Note: the PDK is modified. The flow below ran on IHP SG13G2 with a modified .lib file, in which the cells' delays, pin capacitances and power were randomly rescaled. The results are therefore not those of the original IHP SG13G2. The other PDK files (.lef, .gds, wire RC) are unchanged.

## src/rtl/instruc_stream_router_pkg.sv

```systemverilog
//==============================================================================
// instruc_stream_router_pkg: shared widths, header layout and parser states
// Rev 1.0
//==============================================================================
`default_nettype none

package instruc_stream_router_pkg;

    localparam int WORD_WIDTH    = 32;
    localparam int OPCODE_WIDTH  = 8;
    localparam int BODYLEN_WIDTH = 24;
    localparam int HEADER_WIDTH  = OPCODE_WIDTH + BODYLEN_WIDTH;
    localparam int TOTAL_OPCODES = 13;
    localparam int CNT_WIDTH     = 32;

    typedef enum logic [1:0] {
        IDLE       = 2'd0,
        GET_HEADER = 2'd1,
        GET_BODY   = 2'd2
    } decoder_statetype;

    typedef logic [OPCODE_WIDTH-1:0]  opcodetype;
    typedef logic [BODYLEN_WIDTH-1:0] bodylentype;

    typedef struct packed {
        opcodetype  opcode;
        bodylentype bodylen;
    } instruc_header_t;

endpackage

`default_nettype wire

```

## src/rtl/instruc_out_reg.sv

```systemverilog
//==============================================================================
// instruc_out_reg: single-entry valid/ready register with one-hot channel valid
// Rev 1.0
//==============================================================================
`default_nettype none

module instruc_out_reg #(
    parameter int WORD_WIDTH = 32,
    parameter int N_CHANNELS = 13
) (
    input  logic                  clk,
    input  logic                  resetn,
    input  logic                  load_i,
    input  logic [WORD_WIDTH-1:0] data_i,
    input  logic [N_CHANNELS-1:0] chan_i,
    input  logic                  last_i,
    input  logic [N_CHANNELS-1:0] ready_i,
    output logic [WORD_WIDTH-1:0] data_o,
    output logic [N_CHANNELS-1:0] valid_o,
    output logic                  last_o,
    output logic                  release_o
);

    logic [WORD_WIDTH-1:0] data_q;
    logic [N_CHANNELS-1:0] valid_q;
    logic                  last_q;

    // Only the ready of the channel that owns the held word can release it.
    assign release_o = |(valid_q & ready_i);

    always_ff @(posedge clk or negedge resetn) begin
        if (!resetn) begin
            data_q  <= '0;
            valid_q <= '0;
            last_q  <= 1'b0;
        end else if (load_i) begin
            data_q  <= data_i;
            valid_q <= chan_i;
            last_q  <= last_i;
        end else if (release_o) begin
            valid_q <= '0;
            last_q  <= 1'b0;
        end
    end

    assign data_o  = data_q;
    assign valid_o = valid_q;
    assign last_o  = last_q;

endmodule

`default_nettype wire

```

## src/rtl/instruc_stream_router.sv

```systemverilog
//==============================================================================
// instruc_stream_router: parses host headers and routes bodies to per-opcode channels
// Rev 1.0
//==============================================================================
`default_nettype none

module instruc_stream_router #(
    parameter int WORD_WIDTH    = instruc_stream_router_pkg::WORD_WIDTH,
    parameter int OPCODE_WIDTH  = instruc_stream_router_pkg::OPCODE_WIDTH,
    parameter int BODYLEN_WIDTH = instruc_stream_router_pkg::BODYLEN_WIDTH,
    parameter int N_CHANNELS    = instruc_stream_router_pkg::TOTAL_OPCODES,
    parameter int CNT_WIDTH     = instruc_stream_router_pkg::CNT_WIDTH
) (
    input  logic                  clk,
    input  logic                  resetn,
    input  logic [WORD_WIDTH-1:0] in_data,
    input  logic                  in_valid,
    output logic                  in_ready,
    output logic [WORD_WIDTH-1:0] out_data,
    output logic [N_CHANNELS-1:0] out_valid,
    input  logic [N_CHANNELS-1:0] out_ready,
    output logic                  out_last,
    output logic                  busy,
    output logic                  err_opcode,
    output logic [CNT_WIDTH-1:0]  hdr_count,
    output logic [CNT_WIDTH-1:0]  err_count
);
    import instruc_stream_router_pkg::*;

    localparam int HEADER_WIDTH = OPCODE_WIDTH + BODYLEN_WIDTH;

    decoder_statetype         state_q, state_d;
    logic [OPCODE_WIDTH-1:0]  opcode_q, opcode_d;
    logic [BODYLEN_WIDTH-1:0] remaining_q, remaining_d;
    logic                     drain_q, drain_d;
    logic                     err_q, err_d;
    logic [CNT_WIDTH-1:0]     hdr_cnt_q, hdr_cnt_d;
    logic [CNT_WIDTH-1:0]     err_cnt_q, err_cnt_d;

    logic [OPCODE_WIDTH-1:0]  hdr_opcode;
    logic [BODYLEN_WIDTH-1:0] hdr_len;
    logic                     hdr_legal;
    logic                     out_full;
    logic                     out_release;
    logic                     accept;
    logic                     load;
    logic                     body_last;
    logic [N_CHANNELS-1:0]    chan_onehot;

    assign hdr_opcode  = in_data[HEADER_WIDTH-1:BODYLEN_WIDTH];
    assign hdr_len     = in_data[BODYLEN_WIDTH-1:0];
    assign hdr_legal   = ({1'b0, hdr_opcode} < (OPCODE_WIDTH+1)'(N_CHANNELS));
    assign body_last   = (remaining_q == BODYLEN_WIDTH'(1));
    assign chan_onehot = N_CHANNELS'(1) << opcode_q;

    // Release uses the held word's own channel, which may belong to the previous instruction.
    assign out_full = |out_valid;
    assign in_ready = resetn & ((state_q != GET_BODY) | drain_q | ~out_full | out_release);
    assign accept   = in_valid & in_ready;

    always_comb begin
        state_d     = state_q;
        opcode_d    = opcode_q;
        remaining_d = remaining_q;
        drain_d     = drain_q;
        err_d       = err_q;
        hdr_cnt_d   = hdr_cnt_q;
        err_cnt_d   = err_cnt_q;
        load        = 1'b0;
        case (state_q)
            IDLE, GET_HEADER: begin
                if (accept) begin
                    hdr_cnt_d   = hdr_cnt_q + CNT_WIDTH'(1);
                    opcode_d    = hdr_opcode;
                    remaining_d = hdr_len;
                    drain_d     = ~hdr_legal;
                    if (!hdr_legal) begin
                        err_d = 1'b1;
                        if (err_cnt_q != '1) begin
                            err_cnt_d = err_cnt_q + CNT_WIDTH'(1);
                        end
                    end
                    state_d = (hdr_len == '0) ? IDLE : GET_BODY;
                end else if (state_q == GET_HEADER) begin
                    state_d = IDLE;
                end
            end
            GET_BODY: begin
                if (accept) begin
                    remaining_d = remaining_q - BODYLEN_WIDTH'(1);
                    load        = ~drain_q;
                    // The final word was accepted with in_valid high: expect a header next.
                    if (body_last) begin
                        state_d = GET_HEADER;
                    end
                end
            end
            default: state_d = IDLE;
        endcase
    end

    always_ff @(posedge clk or negedge resetn) begin
        if (!resetn) begin
            state_q     <= IDLE;
            opcode_q    <= '0;
            remaining_q <= '0;
            drain_q     <= 1'b0;
            err_q       <= 1'b0;
            hdr_cnt_q   <= '0;
            err_cnt_q   <= '0;
        end else begin
            state_q     <= state_d;
            opcode_q    <= opcode_d;
            remaining_q <= remaining_d;
            drain_q     <= drain_d;
            err_q       <= err_d;
            hdr_cnt_q   <= hdr_cnt_d;
            err_cnt_q   <= err_cnt_d;
        end
    end

    instruc_out_reg #(
        .WORD_WIDTH (WORD_WIDTH),
        .N_CHANNELS (N_CHANNELS)
    ) u_out_reg (
        .clk       (clk),
        .resetn    (resetn),
        .load_i    (load),
        .data_i    (in_data),
        .chan_i    (chan_onehot),
        .last_i    (body_last),
        .ready_i   (out_ready),
        .data_o    (out_data),
        .valid_o   (out_valid),
        .last_o    (out_last),
        .release_o (out_release)
    );

    assign busy       = (state_q != IDLE) | out_full;
    assign err_opcode = err_q;
    assign hdr_count  = hdr_cnt_q;
    assign err_count  = err_cnt_q;

endmodule

`default_nettype wire

```

## config.mk

```make
export PLATFORM = ihp-sg13g2
export DESIGN_NAME = instruc_stream_router
export DESIGN_NICKNAME = d
export VERILOG_FILES = /design/src/rtl/instruc_stream_router_pkg.sv /design/src/rtl/instruc_out_reg.sv /design/src/rtl/instruc_stream_router.sv
export SDC_FILE = /design/constraint.sdc
export NUM_CORES = 1
export LEC_CHECK = 0
export CORE_AREA = 24 24 224 227
export DETAILED_ROUTE_END_ITERATION = 10
export DIE_AREA = 0 0 248 251
export DONT_BUFFER_PORTS = 1
export LIB_FILES = /design/modified/sg13g2_stdcell_typ_1p20V_25C.lib
export PLACE_DENSITY = 0.6
export SKIP_LAST_GASP = 1
export SYNTH_ARGS = -nofsm -noshare
export SYNTH_HDL_FRONTEND = slang
export SYNTH_SLANG_ARGS = --single-unit
```

## constraint.sdc

```tcl
create_clock -name clk -period 2.3 [get_ports clk]
set_clock_uncertainty 0.1 [all_clocks]
set_input_delay 0.23 -clock clk [delete_from_list [all_inputs] [get_ports clk]]
set_output_delay 0.23 -clock clk [all_outputs]
set_load 0.005 [all_outputs]
```

## ihp-sg13g2_excerpts/config.mk

```make
# Some lines of ihp-sg13g2/config.mk
# The design's config.mk overrides what is set with ?=.
export DONT_USE_CELLS += \
sg13g2_lgcp_1 \
sg13g2_sighold \
sg13g2_slgcp_1 \
sg13g2_dfrbp_2
export MIN_ROUTING_LAYER    ?= Metal2
export MAX_ROUTING_LAYER    ?= Metal5
```

## ihp-sg13g2_excerpts/tech.lef

```lef
# Some lines of ihp-sg13g2/lef/sg13g2_tech.lef
LAYER Metal2
  TYPE ROUTING ;
  DIRECTION VERTICAL ;
  PITCH 0.48 ;
  WIDTH 0.20 ;
END Metal2
LAYER Metal3
  TYPE ROUTING ;
  DIRECTION HORIZONTAL ;
  PITCH 0.42 ;
  WIDTH 0.20 ;
END Metal3
LAYER Metal4
  TYPE ROUTING ;
  DIRECTION VERTICAL ;
  PITCH 0.48 ;
  WIDTH 0.20 ;
END Metal4
LAYER Metal5
  TYPE ROUTING ;
  DIRECTION HORIZONTAL ;
  PITCH 0.42 ;
  WIDTH 0.20 ;
END Metal5
# Some lines of ihp-sg13g2/lef/sg13g2_stdcell.lef
SITE CoreSite
  CLASS CORE ;
  SIZE 0.48 BY 3.78 ;
END CoreSite
```

## ihp-sg13g2_excerpts/setRC.tcl

```tcl
# Some lines of ihp-sg13g2/setRC.tcl
# kohm/um and pF/um, for estimates until the routed wires are extracted.
set_layer_rc -layer Metal2 -resistance 2.53519E-03 -capacitance 1.69121E-04
set_layer_rc -layer Metal3 -resistance 1.54329E-03 -capacitance 1.82832E-04
set_layer_rc -layer Metal4 -resistance 6.31424E-04 -capacitance 1.66454E-04
set_layer_rc -layer Metal5 -resistance 6.84051E-04 -capacitance 8.57431E-05
set_wire_rc -signal -resistance 2.07259E-03 -capacitance 1.73072E-04
set_wire_rc -clock -resistance 2.48603E-03 -capacitance 1.44812E-04
```

## ihp-sg13g2_excerpts/modified/cells.lib

```liberty
/* modified .lib (not the original values) */
/* An excerpt, not the whole library; the values are the modified ones that the flow read. It holds,
   for a selection of cell families, the type with the most total area after synthesis of run 1.
   Some cells of the worst setup path after synthesis of run 1 are included. Some of that path's
   arcs have their delay table, with only the index points near the path's slews and loads. Of an
   arc's conditions, only those that set its delay on the path are kept. The other tables are
   samples, cut to their first index points. Other cells, attributes and tables are omitted. */
/* /design/modified/sg13g2_stdcell_typ_1p20V_25C.lib (modified) */
library (sg13g2_stdcell_typ_1p20V_25C) {
  delay_model : table_lookup;
  capacitive_load_unit (1,pf);
  leakage_power_unit : "1pW";
  time_unit : "1ns";
  voltage_unit : "1V";
  nom_voltage : 1.2;
  power_lut_template (POWER_7x7ds1) {
    variable_1 : input_transition_time;
    variable_2 : total_output_net_capacitance;
  }
  lu_table_template (TIMING_DELAY_7x7ds1) {
    variable_1 : input_net_transition;
    variable_2 : total_output_net_capacitance;
  }
  power_lut_template (passive_POWER_7x1ds1) {
    variable_1 : input_transition_time;
  }
  cell (sg13g2_a21o_1) {
    area : 12.7008;
    cell_leakage_power : 90.2287;
    pin (X) {
      direction : "output";
      function : "((A1*A2)+B1)";
      timing () {
        related_pin : "A1";
        timing_sense : positive_unate;
        timing_type : combinational;
        when : "!B1";
        cell_rise (TIMING_DELAY_7x7ds1) {
          index_1 ("0.0186, 0.0966");
          index_2 ("0.001, 0.0234, 0.039");
          values ( \
            "0.0920763, 0.172664, 0.222839", \
            "0.132973, 0.213703, 0.263854" \
          );
        }
      }
    }
    pin (A1) {
      direction : "input";
      capacitance : 0.00214689;
    }
    pin (A2) {
      direction : "input";
      capacitance : 0.0022178;
    }
    pin (B1) {
      direction : "input";
      capacitance : 0.00207899;
    }
  }
  cell (sg13g2_and4_1) {
    area : 14.5152;
    cell_leakage_power : 142.794;
    pin (X) {
      direction : "output";
      function : "(A*B*C*D)";
      timing () {
        related_pin : "C";
        timing_sense : positive_unate;
        timing_type : combinational;
        cell_rise (TIMING_DELAY_7x7ds1) {
          index_1 ("0.0186, 0.0966, 0.174");
          index_2 ("0.001, 0.0234");
          values ( \
            "0.127536, 0.205758", \
            "0.154146, 0.23264", \
            "0.174427, 0.254" \
          );
        }
      }
    }
    pin (A) {
      direction : "input";
      capacitance : 0.0021091;
    }
    pin (B) {
      direction : "input";
      capacitance : 0.00222125;
    }
    pin (C) {
      direction : "input";
      capacitance : 0.00221716;
    }
    pin (D) {
      direction : "input";
      capacitance : 0.00222424;
    }
  }
  cell (sg13g2_buf_1) {
    area : 7.2576;
    cell_leakage_power : 76.1187;
    pin (X) {
      direction : "output";
      function : "A";
    }
    pin (A) {
      direction : "input";
      capacitance : 0.00169754;
    }
  }
  cell (sg13g2_buf_16) {
    area : 45.36;
    pin (X) {
      direction : "output";
      function : "A";
      timing () {
        related_pin : "A";
        timing_sense : positive_unate;
        timing_type : combinational;
        cell_rise (TIMING_DELAY_7x7ds1) {
          index_1 ("0.0186, 0.0966");
          index_2 ("0.001, 0.3744, 0.624");
          values ( \
            "0.0598875, 0.139038, 0.186183", \
            "0.100163, 0.18059, 0.227636" \
          );
        }
      }
    }
    pin (A) {
      direction : "input";
      capacitance : 0.0127874;
    }
  }
  cell (sg13g2_buf_8) {
    area : 23.5872;
    pin (X) {
      direction : "output";
      function : "A";
      timing () {
        related_pin : "A";
        timing_sense : positive_unate;
        timing_type : combinational;
        cell_rise (TIMING_DELAY_7x7ds1) {
          index_1 ("0.0186, 0.0966, 0.174, 0.3294");
          index_2 ("0.001, 0.1872");
          values ( \
            "0.0597813, 0.137721", \
            "0.100236, 0.179434", \
            "0.126555, 0.207854", \
            "0.164613, 0.250687" \
          );
        }
      }
    }
    pin (A) {
      direction : "input";
      capacitance : 0.00642433;
    }
  }
  cell (sg13g2_dfrbpq_1) {
    area : 48.9888;
    cell_leakage_power : 280.784;
    pin (Q) {
      direction : "output";
      function : "IQ";
      timing () {
        related_pin : "CLK";
        timing_sense : non_unate;
        timing_type : rising_edge;
        cell_fall (TIMING_DELAY_7x7ds1) {
          index_1 ("0.0186, 0.0966");
          index_2 ("0.001, 0.0234");
          values ( \
            "0.154285, 0.209118", \
            "0.191894, 0.246853" \
          );
        }
      }
    }
    pin (CLK) {
      direction : "input";
      capacitance : 0.00199417;
      internal_power () {
        rise_power (passive_POWER_7x1ds1) {
          index_1 ("0.0186, 0.0966, 0.174");
          values ( \
            "0.0192214, 0.0185493, 0.0185952" \
          );
        }
      }
    }
    pin (D) {
      direction : "input";
      capacitance : 0.00102213;
    }
    pin (RESET_B) {
      direction : "input";
      capacitance : 0.0036624;
    }
    ff (IQ,IQN) {
      clear : "RESET_B'";
      clocked_on : "CLK";
      next_state : "D";
    }
  }
  cell (sg13g2_inv_1) {
    area : 5.4432;
    cell_leakage_power : 64.8933;
    pin (Y) {
      direction : "output";
      function : "!(A)";
      timing () {
        related_pin : "A";
        timing_sense : negative_unate;
        timing_type : combinational;
        cell_rise (TIMING_DELAY_7x7ds1) {
          index_1 ("0.0186, 0.0966, 0.174");
          index_2 ("0.001, 0.0234");
          values ( \
            "0.0201534, 0.083199", \
            "0.0390367, 0.124831", \
            "0.0484701, 0.157809" \
          );
        }
      }
    }
    pin (A) {
      direction : "input";
      capacitance : 0.00243733;
    }
  }
  cell (sg13g2_mux2_1) {
    area : 18.144;
    cell_leakage_power : 182.291;
    pin (X) {
      direction : "output";
      function : "(!S*A0)+(S*A1)";
      timing () {
        related_pin : "A0";
        timing_sense : positive_unate;
        timing_type : combinational;
        cell_rise (TIMING_DELAY_7x7ds1) {
          index_1 ("0.0186, 0.0966");
          index_2 ("0.001, 0.0234");
          values ( \
            "0.0528785, 0.100146", \
            "0.0766482, 0.124138" \
          );
        }
      }
      internal_power () {
        related_pin : "S";
        rise_power (POWER_7x7ds1) {
          index_1 ("0.0186, 0.0966, 0.174");
          index_2 ("0.001, 0.0234");
          values ( \
            "0.0125259, 0.0130512", \
            "0.0123999, 0.0128985", \
            "0.0123568, 0.0127577" \
          );
        }
      }
    }
    pin (A0) {
      direction : "input";
      capacitance : 0.00205761;
    }
    pin (A1) {
      direction : "input";
      capacitance : 0.00213461;
    }
    pin (S) {
      direction : "input";
      capacitance : 0.00373723;
    }
  }
  cell (sg13g2_nand2_1) {
    area : 7.2576;
    cell_leakage_power : 85.3079;
    pin (Y) {
      direction : "output";
      function : "!(A*B)";
      timing () {
        related_pin : "A";
        timing_sense : negative_unate;
        timing_type : combinational;
        cell_rise (TIMING_DELAY_7x7ds1) {
          index_1 ("0.0186, 0.0966, 0.174");
          index_2 ("0.001, 0.0234, 0.039");
          values ( \
            "0.0197647, 0.0755685, 0.113184", \
            "0.0380239, 0.112676, 0.151633", \
            "0.047136, 0.142078, 0.185688" \
          );
        }
      }
    }
    pin (A) {
      direction : "input";
      capacitance : 0.0023376;
    }
    pin (B) {
      direction : "input";
      capacitance : 0.00241228;
    }
  }
  cell (sg13g2_nor4_1) {
    area : 10.8864;
    cell_leakage_power : 94.7737;
    pin (Y) {
      direction : "output";
      function : "!(A+B+C+D)";
      timing () {
        related_pin : "A";
        timing_sense : negative_unate;
        timing_type : combinational;
        cell_rise (TIMING_DELAY_7x7ds1) {
          index_1 ("0.0186, 0.0966");
          index_2 ("0.001, 0.0234");
          values ( \
            "0.0741568, 0.244865", \
            "0.090343, 0.261551" \
          );
        }
      }
    }
    pin (A) {
      direction : "input";
      capacitance : 0.00319582;
    }
    pin (B) {
      direction : "input";
      capacitance : 0.00321321;
    }
    pin (C) {
      direction : "input";
      capacitance : 0.00318039;
    }
    pin (D) {
      direction : "input";
      capacitance : 0.00303087;
    }
  }
  cell (sg13g2_o21ai_1) {
    area : 9.072;
    cell_leakage_power : 140.57;
    pin (Y) {
      direction : "output";
      function : "!((A1+A2)*B1)";
      timing () {
        related_pin : "A1";
        timing_sense : negative_unate;
        timing_type : combinational;
        cell_rise (TIMING_DELAY_7x7ds1) {
          index_1 ("0.0186, 0.0966");
          index_2 ("0.001, 0.0234, 0.039");
          values ( \
            "0.0768677, 0.257171, 0.380632", \
            "0.109651, 0.294437, 0.418223" \
          );
        }
      }
    }
    pin (A1) {
      direction : "input";
      capacitance : 0.00242752;
    }
    pin (A2) {
      direction : "input";
      capacitance : 0.00240523;
    }
    pin (B1) {
      direction : "input";
      capacitance : 0.00231093;
    }
  }
  cell (sg13g2_or4_1) {
    area : 14.5152;
    cell_leakage_power : 134.038;
    pin (X) {
      direction : "output";
      function : "(A+B+C+D)";
      timing () {
        related_pin : "A";
        timing_sense : positive_unate;
        timing_type : combinational;
        cell_rise (TIMING_DELAY_7x7ds1) {
          index_1 ("0.0186, 0.0966, 0.174");
          index_2 ("0.001, 0.0234");
          values ( \
            "0.0479605, 0.0974056", \
            "0.0785473, 0.127884", \
            "0.0996833, 0.149897" \
          );
        }
      }
    }
    pin (A) {
      direction : "input";
      capacitance : 0.00209616;
    }
    pin (B) {
      direction : "input";
      capacitance : 0.00202269;
    }
    pin (C) {
      direction : "input";
      capacitance : 0.00199616;
    }
    pin (D) {
      direction : "input";
      capacitance : 0.00192965;
    }
  }
  cell (sg13g2_xnor2_1) {
    area : 14.5152;
    cell_leakage_power : 151.918;
    pin (Y) {
      direction : "output";
      function : "!(A^B)";
      timing () {
        related_pin : "A";
        timing_sense : non_unate;
        timing_type : combinational;
        cell_rise (TIMING_DELAY_7x7ds1) {
          index_1 ("0.0186, 0.0966, 0.174");
          index_2 ("0.001, 0.0234, 0.039");
          values ( \
            "0.041341, 0.141675, 0.210024", \
            "0.0622727, 0.166123, 0.234748", \
            "0.0752759, 0.187239, 0.256457" \
          );
        }
      }
      internal_power () {
        related_pin : "B";
        rise_power (POWER_7x7ds1) {
          index_1 ("0.0186, 0.0966, 0.174");
          index_2 ("0.001, 0.0234");
          values ( \
            "0.0093865, 0.00934749", \
            "0.00898861, 0.00917464", \
            "0.0089952, 0.00919109" \
          );
        }
      }
    }
    pin (A) {
      direction : "input";
      capacitance : 0.0059591;
    }
    pin (B) {
      direction : "input";
      capacitance : 0.00539361;
    }
  }
}
```

Results with the modified .lib:
The excerpt's cells in the synthesized netlist of run 1
Cells by type: dfrbpq_1 (count 146, total area 7152.4 um^2); mux2_1 (count 48, total area 870.9 um^2); xnor2_1 (count 39, total area 566.1 um^2); nand2_1 (count 59, total area 428.2 um^2); nor4_1 (count 35, total area 381.0 um^2); a21o_1 (count 26, total area 330.2 um^2); o21ai_1 (count 36, total area 326.6 um^2); buf_1 (count 31, total area 225.0 um^2); buf_8 (count 9, total area 212.3 um^2); and4_1 (count 10, total area 145.2 um^2); inv_1 (count 23, total area 125.2 um^2); or4_1 (count 7, total area 101.6 um^2); buf_16 (count 1, total area 45.4 um^2); other types (21) (count 271, total area 2824.6 um^2); total (count 741, total area 13734.6 um^2).

Cell delays on the worst setup path before layout of run 1
Ideal clock, no wire load.

Path kind: register to register. Launch clock arrival: 0.0000 ns.

Arcs: dfrbpq_1 (timing arc CLK->Q, edge in and out rise->fall, input slew 0.0000 ns, load capacitance 0.0128 pF, cell delay 0.1743 ns); nor4_1 (timing arc A->Y, edge in and out fall->rise, input slew 0.0484 ns, load capacitance 0.0023 pF, cell delay 0.0899 ns); and4_1 (timing arc C->X, edge in and out rise->rise, input slew 0.0665 ns, load capacitance 0.0065 pF, cell delay 0.1632 ns); buf_8 (timing arc A->X, edge in and out rise->rise, input slew 0.0494 ns, load capacitance 0.0243 pF, cell delay 0.0856 ns); nor3_2 (timing arc C->Y, edge in and out rise->fall, input slew 0.0289 ns, load capacitance 0.0023 pF, cell delay 0.0169 ns); a221oi_1 (timing arc B2->Y, edge in and out fall->rise, input slew 0.0152 ns, load capacitance 0.0065 pF, cell delay 0.1771 ns); buf_8 (timing arc A->X, edge in and out rise->rise, input slew 0.1715 ns, load capacitance 0.0301 pF, cell delay 0.1384 ns); buf_16 (timing arc A->X, edge in and out rise->rise, input slew 0.0379 ns, load capacitance 0.0223 pF, cell delay 0.0744 ns); a21o_1 (timing arc A1->X, edge in and out rise->rise, input slew 0.0219 ns, load capacitance 0.0010 pF, cell delay 0.0939 ns).

Arrival: 1.0137 ns. Data required time: 2.0828 ns. Setup slack: 1.0691 ns.

Results with the modified .lib:
==> results_dict.tcl, run 1 <==
set metrics [dict create \
    yosysTopAreaCellShare_pct 52.08 \
    fp-row-count 53 \
    synth-simple-area-share_pct 21.57 \
    grt_usage_pct 6.561 \
    start_util_pct 34.33 \
    finalHoldViolCount 99 \
    num_tap_cells 0 \
    dpl.hpwl_mm 22.48 \
    yosysMostFrequentCell "dfrbpq_1" \
    yosysWarnings 1 \
    yosysSeqAreaShare_pct 52.08 \
    metal4_length_um 443 \
    metal3WireLength_mm 14.26 \
    min_path_type "in -> async" \
    pre_cts_slack_ns 0.5796 \
    tightest_slew_ns 0.3231 \
    yosysTopAreaCell "dfrbpq_1" \
    violations "hold timing, fanout limit" \
    tns_ns 0 \
    synthTopCellsByCount "146 x dfrbpq_1, 59 x nand2_1, 48 x mux2_1, 40 x nand3_1, 39 x xnor2_1" \
    placed_cell_area_um2 13220 \
    cap_violations 0 \
    syn-num-nets 789 \
    cts_tree "done" \
    maxSlewViolCount 0 \
    core_um2 40000 \
    p_leak_nw 1225 \
    max_clock_freq_mhz 590.9 \
    cp-end-kind "flip-flop" \
    synth_comb_area_leader "simple AND/OR/NAND/NOR gates" \
    synth_ff_type "dfrbpq_1" \
    crit_path_max_fanout 8 \
    synth_compound_area_share_pct 7.289 \
    area_delta_synth_final_pct 12.47 \
    worstSetupStartpointType "flip-flop" \
    period_share_pct 73.58 \
    r2r_slack_ns 0.61 \
    syn_area_um2 13740 \
    p_per_area_nw_per_um2 877.9 \
    synth_cells 741 \
    fin_util_pct 38.62 \
    design_area_um2 15450 \
    io_buffer_count 0 \
    grt_pass1_vias 5741 \
    final_nets 841 \
    ys_ff_latch 146 \
    layout-drive-gt1-share_pct 10.06 \
    drv_fanout 2 \
    synth.distinct_cells 34 \
    whs_ns -0.09306 \
    setup_ws_ns 0.6077 \
    first_pass_iters 4 \
    diodes 0 \
    worstPathRequired_ns 2.44 \
    synthMuxAreaShare_pct 6.341 \
    ctsRootBufferMaster "buf_8" \
    antenna_found_initial 0 \
    grt_max_degree 151 \
    reg2reg_depth 7 \
    insertion_delay_ns 0.36 \
    wl_metal2_mm 16.65 \
    slew_headroom_pct 87.11 \
    clkTransAtPathRegs_ns 0.03 \
    fillers 2400 \
    period_needed_ns 1.692 \
    overflow 0 \
    rsz0062_at_grt "no" \
    cts_setup_buffers 0 \
    numCtsBuffers 49 \
    die_width_um 248 \
    first_iter_violations 377 \
    ant_nets 0 \
    cts.path.max_buffers 3 \
    setup_viol 0 \
    dr_total_vias 5638 \
    drc 0 \
    worst_ir_drop_vdd_uv 16030 \
    synth-xor-area-share_pct 5.918 \
    clock-sinks 146 \
    cp.arrival_ns 1.83 \
    reg2reg_to "u_out_reg.data_o[18]" \
    die_h_um 251 \
    path_class "reg -> reg" \
    grt_pass1_wl_mm 45.79 \
    avgSynthCellArea_um2 18.54 \
    status "finished with violations" \
    ys_top_cells_by_area "dfrbpq_1 52%, mux2_1 6.3%, xnor2_1 4.1%, nand2_1 3.1%, nor4_1 2.8%" \
    cts_htree_levels 5 \
    boundaryPins 161 \
    rr_startpoint "u_out_reg.valid_o[12]" \
    gp_congestion 0.5317 \
    via_per_inst 7.004 \
    power.total_mw 13.56 \
    wl_mm 31.35 \
    routedWlPerCell_um 38.95 \
    dieArea_um2 62250 \
]
worst max path at each step:
stage                      endpoint  slack (ns)             startpoint
6_report       u_out_reg.data_o[18]        0.61  u_out_reg.valid_o[12]
5_1_grt        u_out_reg.data_o[18]        0.45   u_out_reg.valid_o[8]
4_1_cts        u_out_reg.data_o[20]        0.57  u_out_reg.valid_o[12]
3_5_place_dp   u_out_reg.data_o[19]        0.58  u_out_reg.valid_o[12]
3_3_place_gp   u_out_reg.data_o[18]        0.59  u_out_reg.valid_o[11]
2_1_floorplan       remaining_q[13]        1.07   u_out_reg.valid_o[1]
report_power, final:
group | switching [mW] | total (mW) | internal (mW)
registers | 0.393 | 7.73 | 7.34
clock network | 0.780 | 3.99 | 3.21
logic | 0.736 | 1.84 | 1.10
layout make-up:
type	count	area, um2	area share, %
flip-flops and latches	146	7152	46.30
inverters	24	132.5	0.8574
multi-input cells	499	5648	36.56
clock buffers	63	1631	10.56
repair buffers	73	883.6	5.720
through the flow:
stage | cells | hold slack (ns)
after floorplan | 741 | 0.1510
after global placement | 707 | 0.1709
final | 805 | -0.09306
after detailed placement | 707 | 0.1713
after CTS | 803 | -0.1053
after global routing | 805 | 0.004690
critical path: stages (launching register included):
cell      delay, ns
dfrbpq_1       0.25
a22oi_1        0.20
nand3_1        0.22
or3_1          0.16
nand2_1        0.11
buf_2          0.18
buf_1          0.22
mux2_1         0.14
cells by family (layout without fill, tap and decap cells):
family                 after synthesis  after routing
AO/OA/AOI/OAI                       95             95
XOR/XNOR                            56             56
multiplexers                        48             48
AND/OR/NAND/NOR                    300            300
flip-flops                         146            146
buffers and inverters               96            160
sequential cells by signal, summed over array words and instances (netlist names):
| register | cells |
|---|---|
| hdr_count | 32 |
| err_opcode | 1 |
| state_q | 2 |
| remaining_q | 24 |
| err_count | 32 |
| u_out_reg.data_o | 32 |
| drain_q | 1 |
| opcode_q | 8 |
| u_out_reg.last_o | 1 |
| u_out_reg.valid_o | 13 |
timing repair:
| item | CTS | global route |
|---|---|---|
| resized for setup | 0 | 0 |
| hold endpoints to repair | 150 | 44 |
| hold buffers | 33 | 2 |
cells in the final DEF, fill, tap and decap left out, drive strengths merged:
cell,instances
nand4,30
or3,4
xor2,17
xnor2,39
nand2,59
nand2b,7
inv,24
and2,14
and4,10
a21o,26
or4,7
a221oi,5
and3,8
a21oi,18
o21ai,36
nor2b,5
nand3,40
nor2,27
nor3,35
mux2,48
buf,102
dlygate4sd3,34
dfrbpq,146
or2,7
a22oi,10
nor4,44
nand3b,3
routing by layer:
metal   up-vias  share of wire (%)  global-route usage [%]
Metal5        -                  0                       0
Metal3       82                 45                   10.69
Metal2     2699                 53                   16.07
Metal1     2857                  -                       -
Metal4        0                1.4                 0.06338
No activity file was read; power rests on OpenSTA's default activity.
==> inputs of run 2 (changes only) <==
clock period = 1.7 ns   (was 2.3 ns; I/O delays follow)
Results with the modified .lib:
==> results_dict.tcl, run 2 (synthesized netlist as in run 1, its figures left out) <==
set metrics [dict create \
    cp-end-kind "flip-flop" \
    clkTransAtPathRegs_ns 0.03 \
    multi_input_area_um2 5648 \
    whs_ns 0.01495 \
    dp.cells 714 \
    regArea_um2 7152 \
    grt_max_degree 151 \
    final_nets 856 \
    cts_htree_levels 5 \
    drc 0 \
    insertion_delay_ns 0.36 \
    period_needed_ns 1.610 \
    crit_path_max_fanout 8 \
    io_buffer_count 0 \
    numCtsBuffers 49 \
    layout-drive-gt1-share_pct 10.24 \
    min_path_type "in -> reg" \
    rsz0062_at_grt "no" \
    tns_ns 0 \
    gp_congestion 0.5286 \
    mostFrequentLayoutCells "146 x dfrbpq_1, 59 x nand2_1, 48 x mux2_1, 43 x buf_1, 40 x nand3_1" \
    overflow 0 \
    tightest_slew_ns 0.9030 \
    first_pass_iters 4 \
    grt_pass1_wl_mm 45.60 \
    grt_pass1_vias 5810 \
    ant_nets 0 \
    ctsRootBufferMaster "buf_8" \
    worstPathRequired_ns 1.83 \
    antenna_found_initial 0 \
    cap_violations 0 \
    swShare_pct 14.31 \
    p_comb_share_pct 14.2 \
    fillers 2432 \
    boundaryPins 161 \
    share_seq_of_total_power_pct 56.4 \
    cp.arrival_ns 1.74 \
    diodes 0 \
    core_um2 40000 \
    dr_total_vias 5660 \
    slew_headroom_pct 63.99 \
    p_per_area_nw_per_um2 1186 \
    violations "fanout limit" \
    drv_fanout 5 \
    clkPwrFrac_pct 29.3 \
    clock-sinks 146 \
    grt_usage_pct 6.482 \
    setup_viol 0 \
    period_share_pct 94.71 \
    path_class "reg -> reg" \
    die_h_um 251 \
    start_util_pct 34.33 \
    fin_util_pct 38.97 \
    cts_tree "done" \
    via_per_inst 6.902 \
    fp-row-count 53 \
    power.total_mw 18.49 \
    area_delta_synth_final_pct 13.50 \
    p_switching_mw 2.645 \
    num_tap_cells 0 \
    dieArea_um2 62250 \
    fin_cells 820 \
    final_common_cell "dfrbpq_1" \
    worstSetupStartpointType "flip-flop" \
    p_leak_nw 1211 \
    die_width_um 248 \
    wl_mm 31.41 \
    maxSlewViolCount 0 \
    max_clock_freq_mhz 621.1 \
    p_int_mw 15.84 \
    status "finished with violations" \
    dpl.hpwl_mm 22.17 \
    finalHoldViolCount 0 \
    first_iter_violations 301 \
    worst_ir_drop_vdd_uv 13530 \
    routedWlPerCell_um 38.31 \
    cts.path.max_buffers 3 \
]
## run 2: changes by cell type in the layout (fill, tap and decap cells not counted)
cell           before  now
dlygate4sd3_1      34   37
buf_2              18   21
buf_1              34   43
## run 2: repair_timing
action,4_1_cts,5_1_grt
gates resized for setup,0,1
pin swaps,1,1
hold endpoints to repair,213,33
setup buffers,1,4
hold buffers,33,5
setup endpoints to repair,1,23
## run 2: power by group through the flow
stage	clock (mW)	combinational (mW)	sequential, mW
4_1_cts	5.47	2.54	10.5
3_5_place_dp	0	2.44	10.5
5_1_grt	5.65	2.86	10.5
2_1_floorplan	0	2.57	10.2
6_report	5.42	2.63	10.4
3_3_place_gp	0	2.40	10.5
## run 2: routing by layer
metal	GRT usage, %	vias to the layer above	wire length, um
Metal5	0	-	0
Metal4	0.03521	0	348
Metal3	10.56	60	14340
Metal2	15.91	2714	16730
Metal1	-	2886	-
## run 2: critical path, stage by stage (launching register included)
cell      delay, ns
dfrbpq_1       0.26
a22oi_1        0.17
nand3_1        0.07
buf_2          0.11
buf_1          0.09
nor2_2         0.02
a221oi_1       0.25
buf_1          0.25
a21o_1         0.17
## run 2: final cells by class
type,instances,share of cell area (%)
clock buffers,63,10.46
inverters,24,0.8496
multi-input cells,499,36.23
flip-flops and latches,146,45.88
repair buffers,88,6.576
## run 2: final timing paths
path,to,depth (start not counted),slack (ns),from
max,remaining_q[5],8,0.09,u_out_reg.valid_o[7]
min,remaining_q[16],3,0.01,resetn
max reg2reg,remaining_q[5],8,0.09,u_out_reg.valid_o[7]
min reg2reg,hdr_count[31],1,0.17,hdr_count[31]
max in group asynchronous,err_opcode,2,0.40,resetn
min in group asynchronous,hdr_count[20],1,0.91,resetn
## run 2: stage by stage
| step | setup slack [ns] | area [um2] |
|---|---|---|
| final | 0.08987 | 15590 |
| after CTS | 0.06608 | 15450 |
| after global routing | 0.002188 | 15590 |
| after global placement | 0.1159 | 13270 |
| after floorplan | 0.4691 | 13740 |
| after detailed placement | 0.08689 | 13270 |
==> inputs of run 3 (changes only) <==
clock period = 2 ns   (was 1.7 ns; I/O delays follow)
Results with the modified .lib:
==> results_dict.tcl, run 3 (synthesized netlist as in run 1, its figures left out) <==
set metrics [dict create \
    status "finished with violations" \
    violations "fanout limit" \
    cts-resized-gates 0 \
    io_buffer_count 0 \
    drc 0 \
    whs_ns 0.01623 \
    die_width_um 248 \
    crit_path_max_fanout 8 \
    tightest_slew_ns 0.6182 \
    wl_metal2_mm 16.85 \
    diodes 0 \
    overflow 0 \
    fp-row-count 53 \
    worst_path_most_repeated_cell "buf_2" \
    min_path_type "in -> reg" \
    multi_input_area_um2 5648 \
    fin_util_pct 38.97 \
    metal3WireLength_mm 14.79 \
    first_pass_iters 4 \
    cts_tree "done" \
    insertion_delay_ns 0.36 \
    grt_usage_pct 6.521 \
    r2r_slack_ns 0.34 \
    dpl.hpwl_mm 22.22 \
    clkTransAtPathRegs_ns 0.03 \
    drv_fanout 6 \
    cp.arrival_ns 1.80 \
    antenna_found_initial 0 \
    rsz0062_at_grt "no" \
    slew_headroom_pct 75.35 \
    ant_nets 0 \
    crit_slowest_cell "nand4_1" \
    cp-end-kind "flip-flop" \
    dr_total_vias 5724 \
    cts_htree_levels 5 \
    area_delta_synth_final_pct 13.51 \
    routedWlPerCell_um 39.72 \
    num_tap_cells 0 \
    numCtsBuffers 49 \
    worstPathRequired_ns 2.13 \
    start_util_pct 34.33 \
    clock-sinks 146 \
    slowest_delay_ns 0.31 \
    core_um2 40000 \
    grt_pass1_wl_mm 45.73 \
    path_class "reg -> reg" \
    layout-drive-gt1-share_pct 9.705 \
    ctsRootBufferMaster "buf_8" \
    p_per_area_nw_per_um2 1003 \
    gp_congestion 0.5308 \
    maxSlewViolCount 0 \
    power.total_mw 15.64 \
    setup_viol 0 \
    regArea_um2 7152 \
    period_share_pct 83.25 \
    boundaryPins 161 \
    grt_pass1_vias 5771 \
    crit_chain "a22oi_1 -> nand4_1 -> or3_1 -> nand2_1 -> buf_2 -> buf_2 -> mux2_1" \
    final_common_cell "dfrbpq_1" \
    first_iter_violations 323 \
    cap_violations 0 \
    metal4_length_um 647 \
    via_per_inst 7.032 \
    period_needed_ns 1.665 \
    dieArea_um2 62250 \
    final_nets 850 \
    die_h_um 251 \
    max_clock_freq_mhz 600.6 \
    cts.path.max_buffers 3 \
    worstSetupStartpointType "flip-flop" \
    mostFrequentLayoutCells "146 x dfrbpq_1, 59 x nand2_1, 48 x mux2_1, 43 x dlygate4sd3_1, 40 x nand3_1" \
    p_leak_nw 1216 \
    fillers 2413 \
    finalHoldViolCount 0 \
    worst_ir_drop_vdd_uv 34090 \
    tns_ns 0 \
    grt_max_degree 151 \
    wl_mm 32.33 \
]
-- run 3: changes by cell type in the layout (fill, tap and decap cells not counted) --
cell,change
dlygate4sd3_1,+6
buf_1,-7
buf_2,-5
-- run 3: stage by stage --
step,worst slack (ns),instances,instance area [um2]
after global placement,0.3265,707,13210
after CTS,0.2563,803,15380
final,0.3351,814,15590
after floorplan,0.7691,741,13740
after detailed placement,0.3022,707,13210
after global routing,0.1525,814,15590
-- run 3: final cells by class --
class	instances	area share (%)
multi-input combinational	499	36.23
inverter	24	0.8495
timing repair buffer	82	6.587
sequential	146	45.87
clock buffer	63	10.46
-- run 3: final timing paths --
path	startpoint	end	depth (start not counted)
hold reg to reg	hdr_count[31]	hdr_count[31]	1
max in group asynchronous	resetn	err_count[22]	2
setup / recovery	u_out_reg.valid_o[11]	u_out_reg.data_o[22]	7
setup reg to reg	u_out_reg.valid_o[11]	u_out_reg.data_o[22]	7
hold / removal	resetn	remaining_q[23]	4
min in group asynchronous	resetn	u_out_reg.valid_o[5]	1
-- run 3: critical path: cells and delay by family, from the launching register on --
family	cells	cell delay [ns]
multiplexers	1	0.13
buffers and inverters	2	0.35
AND/OR/NAND/NOR	3	0.61
flip-flops	1	0.23
AO/OA/AOI/OAI	1	0.13
-- run 3: metal layers --
| layer | vias up | share of wire (%) | GRT usage, % |
|---|---|---|---|
| Metal5 | - | 0.15 | 0 |
| Metal2 | 2747 | 52 | 15.83 |
| Metal4 | 4 | 2.0 | 0.07747 |
| Metal3 | 99 | 46 | 10.73 |
| Metal1 | 2874 | - | - |
-- run 3: what timing repair did --
| item | 4_1_cts | 5_1_grt |
|---|---|---|
| hold endpoints to repair | 170 | 56 |
| endpoints found under the setup margin | 0 | 0 |
| setup buffers | 0 | 0 |
| hold buffers | 33 | 11 |
-- run 3: report_power, final --
group	switching, mW	total [mW]	internal, mW
registers	0.431	8.87	8.44
clock network	0.895	4.59	3.69
logic	0.899	2.18	1.28
total	2.23	15.6	13.4
